The PDK used here is ASAP7 with modified .lib files: the timing, capacitance and power values were changed, while the .lef, .gds and wire RC files are unchanged. All results below are for the modified .lib, and differ from what the original PDK gives.

File: src/rtl/aux_burst_seq.sv
// aux_burst_seq: splits one 1..16 byte DPCD command into single-byte AUX transactions with per-byte retry.
// Optional feature macro DPCD_TIMEOUT_EN: abort an attempt with no auxack/auxerr within TIMEOUT cycles.
module aux_burst_seq #(
  parameter int unsigned MAXRETRY = 7,
  parameter int unsigned GAPCYC   = 200,
  parameter int unsigned TIMEOUT  = 50000
) (
  input  logic        clk,
  input  logic        reset,
  input  logic        cmdvalid,
  output logic        cmdready,
  input  logic [19:0] cmdaddr,
  input  logic [3:0]  cmdlen,
  input  logic        cmdwr,
  input  logic        bufwe,
  input  logic [3:0]  bufaddr,
  input  logic [7:0]  bufwdata,
  output logic [7:0]  bufrdata,
  output logic        done,
  output logic        err,
  output logic [4:0]  xfercnt,
  output logic [19:0] auxaddr,
  output logic [7:0]  auxwdata,
  output logic        auxwr,
  output logic        auxreq,
  input  logic        auxack,
  input  logic        auxerr,
  input  logic [7:0]  auxrdata
);

  localparam int unsigned RW = (MAXRETRY > 0) ? $clog2(MAXRETRY + 1) : 1;
  localparam int unsigned GW = $clog2(GAPCYC + 1);

  typedef enum logic [2:0] {S_IDLE, S_ISSUE, S_WAIT, S_GAP, S_DONE} state_t;
  state_t state, state_nx;

  logic [7:0]    buffer [16];
  logic [19:0]   addr;
  logic [3:0]    len;
  logic [3:0]    index;
  logic          wr;
  logic [RW-1:0] retry;
  logic [GW-1:0] gcnt;
  logic          tmo;
  logic          fail;
  logic          last_try;

`ifdef DPCD_TIMEOUT_EN
  logic [31:0] tcnt;

  always_ff @(posedge clk) begin
    if (reset) begin
      tcnt <= '0;
    end else if (state == S_ISSUE) begin
      tcnt <= '0;
    end else if (state == S_WAIT) begin
      tcnt <= tcnt + 32'd1;
    end
  end

  // tcnt reaches TIMEOUT-1 on the edge that would complete TIMEOUT cycles of auxreq high
  assign tmo = (state == S_WAIT) && (tcnt == 32'(TIMEOUT - 1));
`else
  logic [31:0] unused_timeout;
  assign unused_timeout = 32'(TIMEOUT);
  assign tmo = 1'b0;
`endif

  assign fail     = auxerr || (tmo && !auxack);
  assign last_try = (retry == RW'(MAXRETRY));

  always_comb begin
    state_nx = state;
    case (state)
      S_IDLE:  if (cmdvalid) state_nx = S_ISSUE;
      S_ISSUE: state_nx = S_WAIT;
      S_WAIT: begin
        if (fail) begin
          state_nx = last_try ? S_DONE : S_GAP;
        end else if (auxack) begin
          state_nx = (index == len) ? S_DONE : S_GAP;
        end
      end
      S_GAP:   if (gcnt == GW'(GAPCYC - 1)) state_nx = S_ISSUE;
      S_DONE:  state_nx = S_IDLE;
      default: state_nx = S_IDLE;
    endcase
  end

  always_ff @(posedge clk) begin
    if (reset) begin
      state    <= S_IDLE;
      cmdready <= 1'b1;
      done     <= 1'b0;
      err      <= 1'b0;
      xfercnt  <= '0;
      index    <= '0;
      retry    <= '0;
      gcnt     <= '0;
      addr     <= '0;
      len      <= '0;
      wr       <= 1'b0;
      auxaddr  <= '0;
      auxwdata <= '0;
      auxwr    <= 1'b0;
      auxreq   <= 1'b0;
    end else begin
      state    <= state_nx;
      cmdready <= (state_nx == S_IDLE);
      done     <= (state_nx == S_DONE);
      case (state)
        S_IDLE: begin
          if (cmdvalid) begin
            addr    <= cmdaddr;
            len     <= cmdlen;
            wr      <= cmdwr;
            index   <= '0;
            retry   <= '0;
            xfercnt <= '0;
            err     <= 1'b0;
          end
        end
        S_ISSUE: begin
          auxaddr  <= addr + {16'd0, index};
          auxwdata <= buffer[index];
          auxwr    <= wr;
          auxreq   <= 1'b1;
        end
        S_WAIT: begin
          if (fail) begin
            auxreq <= 1'b0;
            gcnt   <= '0;
            if (last_try) err <= 1'b1;
            else          retry <= retry + 1'b1;
          end else if (auxack) begin
            auxreq  <= 1'b0;
            gcnt    <= '0;
            xfercnt <= xfercnt + 5'd1;
            if (index != len) begin
              index <= index + 4'd1;
              retry <= '0;
            end
          end
        end
        S_GAP:   gcnt <= gcnt + 1'b1;
        default: ;
      endcase
    end
  end

  // Host port only writes while idle; read-back of a sink byte lands on its successful ack
  always_ff @(posedge clk) begin
    if (!reset && state == S_IDLE && bufwe) begin
      buffer[bufaddr] <= bufwdata;
    end else if (!reset && state == S_WAIT && auxack && !fail && !wr) begin
      buffer[index] <= auxrdata;
    end
    bufrdata <= buffer[bufaddr];
  end

endmodule

File: config.mk
export PLATFORM = asap7
export DESIGN_NAME = aux_burst_seq
export DESIGN_NICKNAME = d
export VERILOG_FILES = /design/src/rtl/aux_burst_seq.sv
export SDC_FILE = /design/constraint.sdc
export NUM_CORES = 1
export LEC_CHECK = 0
export ABC_AREA = 1
export BC_NLDM_LIB_FILES = /design/modified/asap7sc7p5t_AO_RVT_FF_nldm_211120.lib /design/modified/asap7sc7p5t_INVBUF_RVT_FF_nldm_220122.lib /design/modified/asap7sc7p5t_OA_RVT_FF_nldm_211120.lib /design/modified/asap7sc7p5t_SIMPLE_RVT_FF_nldm_211120.lib /design/modified/asap7sc7p5t_SEQ_RVT_FF_nldm_220123.lib
export BUFFER_PORTS_ARGS = -buffer_cell BUFx2_ASAP7_75t_R
export CAP_MARGIN = 25
export CORE_MARGIN = 1.2
export CORE_UTILIZATION = 55
export CORNER = BC
export DETAILED_ROUTE_END_ITERATION = 12
export PLACE_DENSITY = 0.76
export SLEW_MARGIN = 20
export SYNTH_ARGS = -nofsm -noshare
export SYNTH_HDL_FRONTEND = slang
export SYNTH_SLANG_ARGS = --single-unit
export TNS_END_PERCENT = 1
File: constraint.sdc
# times in ps, capacitances in fF
create_clock -name clk -period 1010 [get_ports clk]
set_clock_uncertainty 10 [all_clocks]
set_input_delay 50.5 -clock clk [delete_from_list [all_inputs] [get_ports clk]]
set_output_delay 50.5 -clock clk [all_outputs]
set_load 10 [all_outputs]
File: asap7_excerpts/config.mk
# Some lines of asap7/config.mk
# The design's config.mk overrides what is set with ?=.
export DONT_USE_CELLS          = *x1p*_ASAP7* *xp*_ASAP7*
export DONT_USE_CELLS          += SDF* ICG*
export IO_PLACER_H             ?= M4
export IO_PLACER_V             ?= M5
export MIN_ROUTING_LAYER       ?= M2
export MIN_CLK_ROUTING_LAYER   ?= M4
export MAX_ROUTING_LAYER       ?= M7
File: asap7_excerpts/tech.lef
# Some lines of asap7/lef/asap7_tech_1x_201209.lef
LAYER M2
  TYPE ROUTING ;
  DIRECTION HORIZONTAL ;
  WIDTH 0.018 ;
  PITCH 0.045 0.036 ;
END M2
LAYER M3
  TYPE ROUTING ;
  DIRECTION VERTICAL ;
  PITCH 0.036 ;
  WIDTH 0.018 ;
END M3
LAYER M4
  TYPE ROUTING ;
  DIRECTION HORIZONTAL ;
  PITCH 0.048 ;
  WIDTH 0.024 ;
END M4
LAYER M5
  TYPE ROUTING ;
  DIRECTION VERTICAL ;
  PITCH 0.048 ;
  WIDTH 0.024 ;
END M5
LAYER M6
  TYPE ROUTING ;
  DIRECTION HORIZONTAL ;
  PITCH 0.064 ;
  WIDTH 0.032 ;
END M6
LAYER M7
  TYPE ROUTING ;
  DIRECTION VERTICAL ;
  PITCH 0.064 ;
  WIDTH 0.032 ;
  TYPE ROUTING ;
  DIRECTION VERTICAL ;
END M7
# Some lines of asap7/lef/asap7sc7p5t_28_R_1x_220121a.lef
SITE asap7sc7p5t
  CLASS CORE ;
  SIZE 0.054 BY 0.270 ;
END asap7sc7p5t
File: asap7_excerpts/setRC.tcl
# Some lines of asap7/setRC.tcl
# Resistance in kohm and capacitance in fF, per um of wire. Final timing uses extracted values instead.
set_layer_rc -layer M2 -resistance 4.62311E-02 -capacitance 1.84542E-01
set_layer_rc -layer M3 -resistance 3.63251E-02 -capacitance 1.53955E-01
set_layer_rc -layer M4 -resistance 2.03083E-02 -capacitance 1.89434E-01
set_layer_rc -layer M5 -resistance 1.93005E-02 -capacitance 1.71593E-01
set_layer_rc -layer M6 -resistance 1.18619E-02 -capacitance 1.76146E-01
set_layer_rc -layer M7 -resistance 1.25311E-02 -capacitance 1.47030E-01
set_wire_rc -signal -resistance 3.23151E-02 -capacitance 1.73323E-01
set_wire_rc -clock -resistance 5.13971E-02 -capacitance 1.44549E-01
File: asap7_excerpts/modified/cells.lib
/* modified .lib: these are not the original PDK's values */
/* An excerpt, not the whole library; the values are the modified ones that the flow read. It holds,
   for a selection of cell families, the type with the most total area after synthesis (run 1). Some
   cells of the worst setup path after synthesis (run 1) are included. Some of that path's arcs have
   their delay table, with only the index points near the path's slews and loads. Where several
   tables fit an arc's edges, the slowest sets its delay; tables that set no delay on this path are
   left out. Further tables are examples, with their first few index points only. Units and nominal
   conditions, the same in each file, are given once. Everything else is left out. */
/* /design/modified/asap7sc7p5t_AO_RVT_FF_nldm_211120.lib (modified) */
library (asap7sc7p5t_AO_RVT_FF_nldm_211120) {
  delay_model : table_lookup;
  capacitive_load_unit (1,ff);
  leakage_power_unit : "1pW";
  time_unit : "1ps";
  voltage_unit : "1V";
  nom_voltage : 0.77;
  lu_table_template (delay_template_7x7_x1) {
    variable_1 : input_net_transition;
    variable_2 : total_output_net_capacitance;
  }
  power_lut_template (power_template_7x7_x1) {
    variable_1 : input_transition_time;
    variable_2 : total_output_net_capacitance;
  }
  cell (AOI21x1_ASAP7_75t_R) {
    area : 0.11664;
    leakage_power () {
      value : 76.753;
    }
    pin (Y) {
      direction : output;
      function : "(!A1 * !B) + (!A2 * !B)";
      timing () {
        related_pin : "A2";
        timing_sense : negative_unate;
        timing_type : combinational;
        cell_rise (delay_template_7x7_x1) {
          index_1 ("10, 20, 40");
          index_2 ("0.36, 0.72");
          values ( \
            "7.61024, 8.59995", \
            "9.20703, 10.3728", \
            "11.5183, 12.9232" \
          );
        }
      }
      internal_power () {
        related_pin : "B";
        when : "(!A1 * !A2)";
        rise_power (power_template_7x7_x1) {
          index_1 ("5, 10, 20");
          index_2 ("0.36, 0.72");
          values ( \
            "0.43848, 0.444936", \
            "0.431101, 0.434682", \
            "0.436832, 0.438113" \
          );
        }
      }
    }
    pin (A1) {
      direction : input;
      capacitance : 0.991832;
    }
    pin (A2) {
      direction : input;
      capacitance : 0.871816;
    }
    pin (B) {
      direction : input;
      capacitance : 0.993296;
    }
  }
}
/* /design/modified/asap7sc7p5t_INVBUF_RVT_FF_nldm_220122.lib (modified) */
library (asap7sc7p5t_INVBUF_RVT_FF_nldm_211120) {
  lu_table_template (delay_template_7x7_x1) {
    variable_1 : input_net_transition;
    variable_2 : total_output_net_capacitance;
  }
  power_lut_template (power_template_7x7_x1) {
    variable_1 : input_transition_time;
    variable_2 : total_output_net_capacitance;
  }
  cell (BUFx2_ASAP7_75t_R) {
    area : 0.0729;
    leakage_power () {
      value : 46.9684;
    }
    pin (Y) {
      direction : output;
      function : "A";
      timing () {
        related_pin : "A";
        timing_sense : positive_unate;
        timing_type : combinational;
        cell_rise (delay_template_7x7_x1) {
          index_1 ("5, 10, 20, 40");
          index_2 ("2.88, 5.76, 11.52, 23.04");
          values ( \
            "15.4487, 19.6318, 27.547, 43.107", \
            "17.0155, 21.2012, 29.115, 44.6707", \
            "19.7882, 23.9633, 31.8759, 47.4426", \
            "23.6477, 27.8365, 35.8246, 51.3982" \
          );
        }
      }
    }
    pin (A) {
      direction : input;
      capacitance : 0.502027;
    }
  }
  cell (INVx1_ASAP7_75t_R) {
    area : 0.04374;
    leakage_power () {
      value : 16.3081;
    }
    pin (Y) {
      direction : output;
      function : "!A";
      timing () {
        related_pin : "A";
        timing_sense : negative_unate;
        timing_type : combinational;
        cell_fall (delay_template_7x7_x1) {
          index_1 ("20, 40");
          index_2 ("1.44, 2.88, 5.76");
          values ( \
            "17.882, 25.2717, 37.3986", \
            "22.9094, 32.902, 47.9598" \
          );
        }
      }
      internal_power () {
        related_pin : "A";
        rise_power (power_template_7x7_x1) {
          index_1 ("5, 10");
          index_2 ("0.72, 1.44");
          values ( \
            "0.212315, 0.218665", \
            "0.204423, 0.208245" \
          );
        }
      }
    }
    pin (A) {
      direction : input;
      capacitance : 0.499113;
    }
  }
}
/* /design/modified/asap7sc7p5t_OA_RVT_FF_nldm_211120.lib (modified) */
library (asap7sc7p5t_OA_RVT_FF_nldm_211120) {
  lu_table_template (delay_template_7x7_x1) {
    variable_1 : input_net_transition;
    variable_2 : total_output_net_capacitance;
  }
  cell (OA21x2_ASAP7_75t_R) {
    area : 0.10206;
    leakage_power () {
      value : 99.4501;
    }
    pin (Y) {
      direction : output;
      function : "(A1 * B) + (A2 * B)";
      timing () {
        related_pin : "A1";
        timing_sense : positive_unate;
        timing_type : combinational;
        cell_rise (delay_template_7x7_x1) {
          index_1 ("5, 10");
          index_2 ("1.44, 2.88");
          values ( \
            "22.7233, 26.4", \
            "24.8466, 28.5241" \
          );
        }
      }
    }
    pin (A1) {
      direction : input;
      capacitance : 0.488502;
    }
    pin (A2) {
      direction : input;
      capacitance : 0.512307;
    }
    pin (B) {
      direction : input;
      capacitance : 0.502694;
    }
  }
}
/* /design/modified/asap7sc7p5t_SIMPLE_RVT_FF_nldm_211120.lib (modified) */
library (asap7sc7p5t_SIMPLE_RVT_FF_nldm_250407) {
  lu_table_template (delay_template_7x7) {
    variable_1 : input_net_transition;
    variable_2 : total_output_net_capacitance;
  }
  cell (AND2x2_ASAP7_75t_R) {
    area : 0.08748;
    cell_leakage_power : 43.867;
    leakage_power () {
      value : 43.867;
    }
    pin (Y) {
      direction : output;
      function : "(A * B)";
      timing () {
        related_pin : "A";
        timing_sense : positive_unate;
        timing_type : combinational;
        cell_rise (delay_template_7x7) {
          index_1 ("5, 10, 20");
          index_2 ("1.44, 2.88");
          values ( \
            "20.6703, 24.2097", \
            "22.05, 25.586", \
            "24.5123, 28.067" \
          );
        }
      }
    }
    pin (A) {
      direction : input;
      capacitance : 0.390214;
    }
    pin (B) {
      direction : input;
      capacitance : 0.398138;
    }
  }
  cell (FAx1_ASAP7_75t_R) {
    area : 0.20412;
    cell_leakage_power : 120.707;
    leakage_power () {
      value : 120.707;
    }
    pin (CON) {
      direction : output;
      function : "(!A * !B) + (!A * !CI) + (!B * !CI)";
      timing () {
        related_pin : "CI";
        timing_sense : negative_unate;
        timing_type : combinational;
        when : "(!A * B)";
        cell_rise (delay_template_7x7) {
          index_1 ("20, 40, 80");
          index_2 ("0.72, 1.44, 2.88");
          values ( \
            "23.5563, 28.6519, 38.6518", \
            "30.1793, 36.3756, 46.9702", \
            "39.1023, 47.2285, 60.9408" \
          );
        }
      }
    }
    pin (SN) {
      direction : output;
      function : "(A * B * !CI) + (A * !B * CI) + (!A * B * CI) + (!A * !B * !CI)";
    }
    pin (A) {
      direction : input;
      capacitance : 1.32813;
    }
    pin (B) {
      direction : input;
      capacitance : 1.45729;
    }
    pin (CI) {
      direction : input;
      capacitance : 1.07334;
    }
  }
  cell (NAND2x1_ASAP7_75t_R) {
    area : 0.08748;
    cell_leakage_power : 37.9719;
    leakage_power () {
      value : 37.9719;
    }
    pin (Y) {
      direction : output;
      function : "(!A) + (!B)";
    }
    pin (A) {
      direction : input;
      capacitance : 0.917133;
    }
    pin (B) {
      direction : input;
      capacitance : 0.918467;
    }
  }
  cell (NAND2x2_ASAP7_75t_R) {
    area : 0.1458;
    pin (Y) {
      direction : output;
      function : "(!A) + (!B)";
      timing () {
        related_pin : "B";
        timing_sense : negative_unate;
        timing_type : combinational;
        cell_rise (delay_template_7x7) {
          index_1 ("40, 80");
          index_2 ("5.76, 11.52");
          values ( \
            "36.7173, 51.3672", \
            "49.3971, 68.649" \
          );
        }
      }
    }
    pin (A) {
      direction : input;
      capacitance : 1.78423;
    }
    pin (B) {
      direction : input;
      capacitance : 1.8885;
    }
  }
  cell (NOR2x1_ASAP7_75t_R) {
    area : 0.08748;
    cell_leakage_power : 27.9825;
    leakage_power () {
      value : 27.9825;
    }
    pin (Y) {
      direction : output;
      function : "(!A * !B)";
      timing () {
        related_pin : "B";
        timing_sense : negative_unate;
        timing_type : combinational;
        cell_fall (delay_template_7x7) {
          index_1 ("20, 40");
          index_2 ("0.72, 1.44");
          values ( \
            "12.1582, 15.7686", \
            "15.3404, 20.0333" \
          );
        }
      }
    }
    pin (A) {
      direction : input;
      capacitance : 0.904235;
    }
    pin (B) {
      direction : input;
      capacitance : 0.916478;
    }
  }
  cell (OR2x2_ASAP7_75t_R) {
    area : 0.08748;
    cell_leakage_power : 92.9151;
    leakage_power () {
      value : 92.9151;
    }
    pin (Y) {
      direction : output;
      function : "(A) + (B)";
      timing () {
        related_pin : "A";
        timing_sense : positive_unate;
        timing_type : combinational;
        cell_rise (delay_template_7x7) {
          index_1 ("5, 10");
          index_2 ("1.44, 2.88, 5.76");
          values ( \
            "14.855, 17.3046, 21.6227", \
            "16.4782, 18.9213, 23.2475" \
          );
        }
      }
    }
    pin (A) {
      direction : input;
      capacitance : 0.453554;
    }
    pin (B) {
      direction : input;
      capacitance : 0.451913;
    }
  }
  cell (XNOR2x2_ASAP7_75t_R) {
    area : 0.16038;
    pin (Y) {
      direction : output;
      function : "(A * B) + (!A * !B)";
      timing () {
        related_pin : "B";
        timing_sense : negative_unate;
        timing_type : combinational;
        when : "!A";
        cell_fall (delay_template_7x7) {
          index_1 ("40, 80");
          index_2 ("1.44, 2.88");
          values ( \
            "51.5326, 55.8967", \
            "57.8219, 62.153" \
          );
        }
      }
    }
    pin (A) {
      direction : input;
      capacitance : 0.714278;
    }
    pin (B) {
      direction : input;
      capacitance : 0.669464;
    }
  }
  cell (XOR2x2_ASAP7_75t_R) {
    area : 0.16038;
    cell_leakage_power : 107.25;
    leakage_power () {
      value : 107.25;
    }
    pin (Y) {
      direction : output;
      function : "(A * !B) + (!A * B)";
    }
    pin (A) {
      direction : input;
      capacitance : 0.657245;
    }
    pin (B) {
      direction : input;
      capacitance : 0.713948;
    }
  }
}
/* /design/modified/asap7sc7p5t_SEQ_RVT_FF_nldm_220123.lib (modified) */
library (asap7sc7p5t_SEQ_RVT_FF_nldm_220123) {
  lu_table_template (delay_template_7x7) {
    variable_1 : input_net_transition;
    variable_2 : total_output_net_capacitance;
  }
  power_lut_template (passive_power_template_7x1) {
    variable_1 : input_transition_time;
  }
  cell (DFFHQNx1_ASAP7_75t_R) {
    area : 0.2916;
    leakage_power () {
      value : 81.3769;
    }
    pin (QN) {
      direction : output;
      function : "IQN";
      timing () {
        related_pin : "CLK";
        timing_sense : non_unate;
        timing_type : rising_edge;
        cell_rise (delay_template_7x7) {
          index_1 ("5, 10, 20");
          index_2 ("0.72, 1.44");
          values ( \
            "49.2822, 54.1459", \
            "51.5786, 56.3842", \
            "55.3219, 60.1885" \
          );
        }
      }
    }
    pin (CLK) {
      direction : input;
      capacitance : 0.401948;
      internal_power () {
        when : "(!D * !QN)";
        fall_power (passive_power_template_7x1) {
          index_1 ("5, 10, 20");
          values ( \
            "0.693441, 0.687844, 0.682862" \
          );
        }
      }
    }
    pin (D) {
      direction : input;
      capacitance : 0.478439;
    }
    ff (IQN,IQNN) {
      clocked_on : "CLK";
      next_state : "!D";
    }
  }
}
# results with the modified .lib
# Use of the excerpt's cells after synthesis (run 1)
[synth_cell_usage]
columns = ["cell_type", "n", "total_area_um2"]
rows = [
  ["DFFHQNx1", 216, 62.986],
  ["AOI21x1", 340, 39.658],
  ["INVx1", 220, 9.623],
  ["BUFx2", 106, 7.727],
  ["NOR2x1", 75, 6.561],
  ["NAND2x1", 69, 6.036],
  ["OA21x2", 30, 3.062],
  ["AND2x2", 22, 1.925],
  ["NAND2x2", 9, 1.312],
  ["OR2x2", 12, 1.050],
  ["XOR2x2", 5, 0.802],
  ["FAx1", 2, 0.408],
  ["XNOR2x2", 2, 0.321],
  ["other types (27)", 474, 50.680],
  ["all cells", 1582, 192.150],
]

# Cell delays on the worst setup path before layout (run 1)
# OpenSTA, ideal clock, no wires.
[synth_launch]
path_kind = "register to register"
launch_clock_arrival_ps = 0.0
[synth_path_arcs]
columns = ["cell_type", "pins", "edge_in_out", "in_slew_ps", "load_fF", "cell_delay_ps"]
rows = [
  ["DFFHQNx1", "CLK->QN", "rise->rise", 0.0, 0.50, 45.5],
  ["BUFx2", "A->Y", "rise->rise", 16.3, 5.37, 22.4],
  ["BUFx2", "A->Y", "rise->rise", 19.4, 4.18, 21.5],
  ["BUFx2", "A->Y", "rise->rise", 16.0, 9.17, 27.5],
  ["NOR2x1", "B->Y", "rise->fall", 30.6, 1.07, 15.9],
  ["FAx1", "CI->CON", "fall->rise", 21.4, 1.01, 26.1],
  ["INVx1", "A->Y", "rise->fall", 39.4, 2.07, 27.1],
  ["AOI22x1", "B2->Y", "fall->rise", 33.5, 1.22, 15.0],
  ["AOI211x1", "A1->Y", "rise->fall", 17.5, 6.38, 35.9],
  ["NAND2x2", "B->Y", "fall->rise", 64.9, 6.78, 47.7],
  ["XNOR2x2", "B->Y", "rise->fall", 57.1, 0.87, 52.5],
  ["AOI21x1", "A2->Y", "fall->rise", 13.7, 0.48, 8.5],
]
[synth_path_end]
t_arrival_ps = 345.6
required_time_ps = 977.8
slack_ps = 632.2

# results with the modified .lib
==> out/results.ini, run 1 <==
[clock_tree]
clk_latency_ps = 72
cts.clk_slew.worst_paths_ps = 12
postCtsHoldBufs = 25
cts-resized-gates = 0
cts.sinks = 216
numCtsBuffers = 26
cts.path.max_buffers = 3
htreeDepth = 1
postCtsSetupBuffers = 0
cts_tree = done
root_buffer = BUFx4

[routing]
via_per_inst = 7.96
drt_iter0_markers = 400
wl_um = 4380
drt_first_pass_iters = 6
ant_nets = 0
vias = 14103
drcViolationCount = 0
avgRoutedWirePerCell_um = 2.47

[cells_and_area]
drive_gt1_share_pct = 19.4
regArea_um2 = 63.0
diodes = 0
final_cells = 1771
syn2layout_area_growth_pct = 5.19
multiInputGateArea_um2 = 107
final_nets = 1669
fillCellCount = 1740
design_area_um2 = 202

[synth]
synthTopCellsByArea = DFFHQNx1, AOI21x1, AO21x1, INVx1, BUFx2
synthArstFlopShare_pct = 0
synthCells = 1582
synth-seq-cells = 216
synthDistinctLibCells = 40
syn_area_um2 = 192
ys.warnings.count = 1
ys.flop_type = DFFHQNx1
synth_top_area_share_pct = 32.8
avgSynthCellArea_um2 = 0.121
seq_area_frac_synth_pct = 32.8
syn_nets = 1635
yosysTopAreaCell = DFFHQNx1

[timing]
tightest_slew_ps = 229
drv_slew = 0
tns_ps = 0
setup_slack_ps = 503
slew_headroom_pct = 28.5
fin_crit_sh_pct = 50.2
rsz0062_at_grt = no
setup_violations = 0
final-hold-violation-count = 0
fmax_mhz = 1970
finalCriticalPeriod_ps = 507

[critical_path]
path_max_fanout = 48
required_ps = 1051
cp_common_cell = AOI21x1
crit_chain = INVx2, AOI21x1, AOI211x1, BUFx3, AOI21x1, AOI21x1
crit_type = register to register
worst_setup_path_start_kind = register
cp-end-kind = register
arrival_ps = 549
cpPeakStageDelay_ps = 140
critical_path.slowest_cell = INVx2
regToRegSetupSlack_ps = 503

[floorplan]
start_util_pct = 56.2
dieHeight_um = 21.1
coreArea_um2 = 342
core.rowCount = 68
io_pins = 97
die-area_um2 = 445
fp.dieW_um = 21.1

[grt]
grt_pass1_vias = 12752
gr-total-overflow = 0
grt_first_pass_wirelength_um = 6740
grt_max_degree = 65
grtUsageTotal_pct = 11.5

[power]
p_leak_nw = 73.9
design_power_total_mw = 1.29
ir_drop_mv = 1.42
powerDensity_nw_per_um2 = 6380

[worst_hold_path]
min_path_type = input pin to register

[placement]
dp.cells = 1694
place.gp.congestion = 0.569
placed_area_um2 = 193
detailed_place_hpwl_um = 2870
port_buffers = 96
preCtsSetupSlack_ps = 503

[status]
status = complete, no violations

[job]
cap_violations = 0

## sequential cells by signal, indices dropped and copies added, names as in the netlist
name and cells:
state 2, xfercnt 5, err 1, retry 3, auxwr 1, auxreq 1
bufrdata 8, done 1, wr 1, auxwdata 8, addr 20, auxaddr 20
buffer 128, index 4, len 4, cmdready 1, gcnt 8
## through the flow
stage / util, % / hold slack (ps)
2_1_floorplan: - / 43.2
4_1_cts: 59.0 / 1.32
5_1_grt: 59.1 / 0.209
6_report: 59.1 / 4.69
3_3_place_gp: 56.4 / 44.8
3_5_place_dp: 56.4 / 44.8
## cells in the final DEF (no fill, tap or decap), types with 2 or more instances in the layout
master / n
AND2x2: 22
AND3x1: 15
AO21x1: 273
AO221x1: 14
AO31x2: 2
AOI211x1: 29
AOI21x1: 340
AOI221x1: 2
AOI22x1: 21
BUFx2: 126
BUFx3: 19
BUFx4: 3
BUFx8: 35
DFFHQNx1: 215
FAx1: 2
INVx1: 224
INVx2: 7
INVx3: 2
INVx4: 2
INVx5: 2
NAND2x1: 69
NAND2x2: 9
NAND3x1: 8
NOR2x1: 75
NOR3x1: 5
OA211x2: 25
OA21x2: 30
OA22x2: 9
OAI21x1: 13
OR2x2: 12
OR3x1: 3
OR4x1: 7
XNOR2x2: 2
XOR2x2: 5
## final timing paths
kind,depth (start not counted),end,start
min reg2reg,2,auxwdata[5],auxwdata[5]
max,6,buffer[9][5],index[0]
max reg2reg,6,buffer[9][5],index[0]
min,3,addr[9],cmdaddr[9]
## where the power goes
| group | leakage (nW) | switching, mW | internal (mW) |
|---|---|---|---|
| Sequential | 18.5 | 0.0557 | 0.445 |
| Combinational | 52.1 | 0.203 | 0.233 |
| Clock | 3.22 | 0.100 | 0.252 |
## cells in the mapped netlist (3+ instances only)
| cell | instances |
|---|---|
| AND3x1 | 15 |
| AOI22x1 | 21 |
| NOR2x1 | 75 |
| BUFx3 | 9 |
| AND2x2 | 22 |
| NAND2x1 | 69 |
| AO21x1 | 273 |
| AOI21x1 | 340 |
| OR3x1 | 3 |
| DFFHQNx1 | 216 |
| OR4x1 | 7 |
| OR2x2 | 12 |
| OA21x2 | 30 |
| NOR3x1 | 5 |
| BUFx6f | 23 |
| AOI211x1 | 29 |
| BUFx2 | 106 |
| AO221x1 | 14 |
| OAI21x1 | 13 |
| NAND2x2 | 9 |
| XOR2x2 | 5 |
| OA211x2 | 25 |
| NAND3x1 | 8 |
| OA22x2 | 9 |
| INVx2 | 4 |
| INVx1 | 220 |
## critical path: cells and delay by family, from the launching register on
kind / cells / cell delay (ps)
buffers and inverters: 2 / 188
AOI/OAI and AO/OA: 4 / 143
DFF: 1 / 125
## logic make-up (layout without fill, tap and decap cells)
family	after synthesis	after routing	synth area share, %
adder cells (fa/ha/maj)	3	3	0.281
buffers and inverters	368	421	11.6
flip-flops	216	216	32.8
AO/OA/AOI/OAI	759	759	43.5
AND/OR/NAND/NOR	229	229	11.3
XOR/XNOR	7	7	0.584
## final cells by class
type	count	area share (%)
Clock buffer	39	3.30
Clock inverter	8	0.202
Inverter	229	5.11
Multi-Input combinational cell	998	52.9
Sequential cell	216	31.2
Tap cell	136	1.96
Timing Repair Buffer	145	5.37
## metal layers
metal  track usage, %  routed length [um]  vias to the layer above
M4               2.97                 573                       99
M2               27.0                1550                     7657
M3               23.7                2140                      958
M1                  -                   -                     5389
M5               1.98                 108                        0
M6                  0                   0                        0
M7                  0                   0                        -
Note: power is estimated with default switching activity, not from simulation.
==> run 2: changes to the inputs <==
--- a/config.mk
+++ b/config.mk
@@ -5,7 +5,7 @@
 export SDC_FILE = /design/constraint.sdc
 export NUM_CORES = 1
 export LEC_CHECK = 0
-export ABC_AREA = 1
+export ABC_AREA = 0
 export BC_NLDM_LIB_FILES = /design/modified/asap7sc7p5t_AO_RVT_FF_nldm_211120.lib /design/modified/asap7sc7p5t_INVBUF_RVT_FF_nldm_220122.lib /design/modified/asap7sc7p5t_OA_RVT_FF_nldm_211120.lib /design/modified/asap7sc7p5t_SIMPLE_RVT_FF_nldm_211120.lib /design/modified/asap7sc7p5t_SEQ_RVT_FF_nldm_220123.lib
 export BUFFER_PORTS_ARGS = -buffer_cell BUFx2_ASAP7_75t_R
 export CAP_MARGIN = 25
@@ -13,7 +13,7 @@
 export CORE_UTILIZATION = 55
 export CORNER = BC
 export DETAILED_ROUTE_END_ITERATION = 12
-export PLACE_DENSITY = 0.76
+export PLACE_DENSITY = 0.79
 export SLEW_MARGIN = 20
 export SYNTH_ARGS = -nofsm -noshare
 export SYNTH_HDL_FRONTEND = slang
==> constraint.sdc (replaced) <==
# times in ps, capacitances in fF
create_clock -name clk -period 418 [get_ports clk]
set_clock_uncertainty 10 [all_clocks]
set_input_delay 20.9 -clock clk [delete_from_list [all_inputs] [get_ports clk]]
set_output_delay 20.9 -clock clk [all_outputs]
set_load 10 [all_outputs]
# results with the modified .lib
==> run 2 against run 1 <==
Compared with the run above:
- design area fell by 7.1%
- maximum frequency rose by 40%
- setup slack got worse by 450 ps
- sequential share of layout area rose by 2.4 points
- die area fell by 7.8%
- via count fell by 7.3%
- combinational power rose by 110%
- clock power rose by 92%
- count of clock-buffer cells in the layout fell by 11
- synthesized cell count fell by 9.8%
- critical path type unchanged
- largest cell class unchanged
==> out/results.ini, run 2 <==
[synth]
synthTopCellsByArea = DFFHQNx1, NAND2x1, OA21x2, OA211x2, BUFx2
synth.most_common_cell = NAND2x1
yosysTopAreaCell = DFFHQNx1
synth_top_area_share_pct = 35.9  ; +3.1 points
synthCells = 1427  ; -9.8%
synth_fa_ha_area_share_pct = 0.382  ; +0.10 points
ys.warnings.count = 1  ; unchanged
synthSimpleGateAreaFrac_pct = 22.7  ; +11 points
synthArstFlopShare_pct = 0  ; unchanged
synth_compound_area_share_pct = 28.0  ; -15 points
ys_top_cells_by_count = NAND2x1, DFFHQNx1, OA21x2, INVx1, OA211x2
seq_area_frac_synth_pct = 35.9  ; +3.1 points
synthDistinctLibCells = 44  ; +10%
ys.flop_type = DFFHQNx1
synth-seq-cells = 216  ; unchanged
avgSynthCellArea_um2 = 0.123  ; +1.2%
synth_xor_area_share_pct = 1.56  ; +0.98 points
syn_nets = 1480  ; -9.5%
synth_comb_area_leader = compound AO/OA/AOI/OAI gates
syn_area_um2 = 175  ; -8.7%

[critical_path]
crit_path_end = auxwdata[1]
path_max_fanout = 71  ; +48%
required_ps = 474  ; -577 ps
cp-end-kind = register
r2r_cells = 8  ; +2
worst_setup_path_start_kind = register
arrival_ps = 419  ; -130 ps
r2r-end = auxwdata[1]
cpPeakStageDelay_ps = 65  ; -76 ps
critical_path.slowest_cell = DFFHQNx2
crit_start = index[0]
rr_startpoint = index[0]
crit_type = register to register
crit_chain = BUFx6f, INVx3, BUFx3, NAND2x1, OA211x2, OA21x2, OR4x1, AO32x1
regToRegSetupSlack_ps = 55  ; -447 ps

[routing]
wl_um = 3970  ; -9.2%
drcViolationCount = 0  ; unchanged
drt_iter0_markers = 275  ; -31%
via_per_inst = 7.89  ; -0.88%
vias = 13079  ; -7.3%
ant_nets = 0  ; unchanged
drt_first_pass_iters = 4  ; -2
avgRoutedWirePerCell_um = 2.40  ; -3.0%

[clock_tree]
numCtsBuffers = 25  ; -3.8%
postCtsSetupBuffers = 0  ; unchanged
postCtsHoldBufs = 101  ; +300%
root_buffer = BUFx4
htreeDepth = 1  ; unchanged
cts_tree = done
cts.sinks = 216  ; unchanged
cts.clk_slew.worst_paths_ps = 13  ; about the same
cts-resized-gates = 0  ; unchanged
cts.path.max_buffers = 3  ; unchanged
clk_latency_ps = 71  ; -2 ps

[timing]
fin_crit_sh_pct = 86.8  ; +37 points
finalCriticalPeriod_ps = 363  ; -145 ps
setup_violations = 0  ; unchanged
tns_ps = 0  ; unchanged
final-hold-violation-count = 0  ; unchanged
tightest_slew_ps = 202  ; -26.6 ps
fmax_mhz = 2760  ; +40%
drv_slew = 0  ; unchanged
rsz0062_at_grt = no
slew_headroom_pct = 36.8  ; +8.3 points

[floorplan]
die-area_um2 = 410  ; -7.8%
fp.dieW_um = 20.3  ; -4.0%
io_pins = 97  ; unchanged
core.rowCount = 65  ; -4.4%
coreArea_um2 = 312  ; -8.8%
start_util_pct = 56.3  ; +0.078 points
dieHeight_um = 20.3  ; -4.0%

[power]
ir_drop_mv = 3.69  ; +160%
p_leak_nw = 76.5  ; +3.5%
powerDensity_nw_per_um2 = 14200  ; +120%

[cells_and_area]
final_cell_mix = NAND2x1, DFFHQNx1, BUFx2, OA21x2, INVx1
largest_register_ffs = 128  ; unchanged
syn2layout_area_growth_pct = 7.03
top_register = buffer
diodes = 0  ; unchanged
layout_commonest_cell = NAND2x1
fillCellCount = 1536  ; -12%
drive_gt1_share_pct = 40.3  ; +21 points
design_area_um2 = 188  ; -7.1%
final_nets = 1562  ; -6.4%
top_regs = buffer x128, addr x20, auxaddr x20

[placement]
port_buffers = 96  ; unchanged
detailed_place_hpwl_um = 2540  ; -11%
placed_area_um2 = 174  ; -9.6%
place.gp.congestion = 0.576  ; +1.3%

[status]
status = complete, no violations

[grt]
grt_pass1_vias = 11891  ; -6.8%
gr-total-overflow = 0  ; unchanged
grt_first_pass_wirelength_um = 6110  ; -9.2%
grtUsageTotal_pct = 11.4  ; -0.12 points
grt_max_degree = 83  ; +28%

[worst_hold_path]
min_path_type = input pin to register

[job]
cap_violations = 0  ; unchanged

run 2: changes by cell type after synthesis, moves of 37 or more:
cell,change
AOI21x1,-333
AO21x1,-196
NAND2x1,+192
OA21x2,+122
OA211x2,+105
INVx1,-85
NOR2x1,-48
OR3x1,+37
run 2: how the worst min path moves through the flow:
stage / startpoint / endpoint / slack, ps / cells after the start
final: cmdaddr[4] / addr[4] / 4 / 5
after global placement: cmdaddr[9] / addr[9] / 39 / 2
after floorplan: auxerr / retry[1] / 30 / 3
after global routing: cmdlen[0] / len[0] / 0.4 / 5
after CTS: cmdaddr[18] / addr[18] / 0.03 / 5
after detailed placement: cmdaddr[9] / addr[9] / 39 / 2
run 2: per-layer routing:
metal / global-route usage [%] / wire [um] / part of all wire [%]
M2: 25.4 / 1390 / 35
M3: 25.3 / 2070 / 52
M4: 1.80 / 382 / 9.6
M5: 2.21 / 126 / 3.2
M6: 0 / 0 / 0
M7: 0 / 0 / 0
run 2: critical path, delay by kind of cell, from the launching register on:
kind,cells,cell delay [ps]
buffers and inverters,3,90
AOI/OAI and AO/OA,3,95
DFF,1,65
and+or+nand+nor,2,41
run 2: where the power goes:
part,internal [mW],total (mW),switching [mW]
combinational,0.629,0.906,0.277
clock,0.443,0.677,0.235
sequential,0.965,1.08,0.116
run 2: final cells by class:
cell class / instances / area [um^2] / share of cell area (%)
clock inverter: 17 / 0.816 / 0.435
timing repair buffer: 219 / 16.6 / 8.85
clock buffer: 28 / 4.74 / 2.52
tap: 130 / 3.79 / 2.02
multi-input combinational: 906 / 92.4 / 49.2
inverter: 141 / 6.40 / 3.41
sequential: 216 / 63.0 / 33.6
run 2: stage by stage:
step / utilization, % / total power [mW] / hold WS (ps) / setup slack [ps] / instances
floorplan: - / 1.90 / 29.7 / 22.8 / 1427
global placement: 55.9 / 1.95 / 38.6 / 73.5 / 1508
detailed placement: 55.9 / 1.96 / 38.7 / 68.7 / 1508
CTS: 60.1 / 2.65 / 0.0284 / 72.6 / 1654
global route: 60.2 / 2.73 / 0.448 / 61.2 / 1657
finish: 60.2 / 2.66 / 3.74 / 55.3 / 1657
run 2: cell families after synthesis:
| logic type | Yosys count |
|---|---|
| simple gates | 442 |
| compound gates | 443 |
| xor+xnor | 17 |
| flops | 216 |
| buf+inv | 305 |
| fa+ha+maj | 4 |
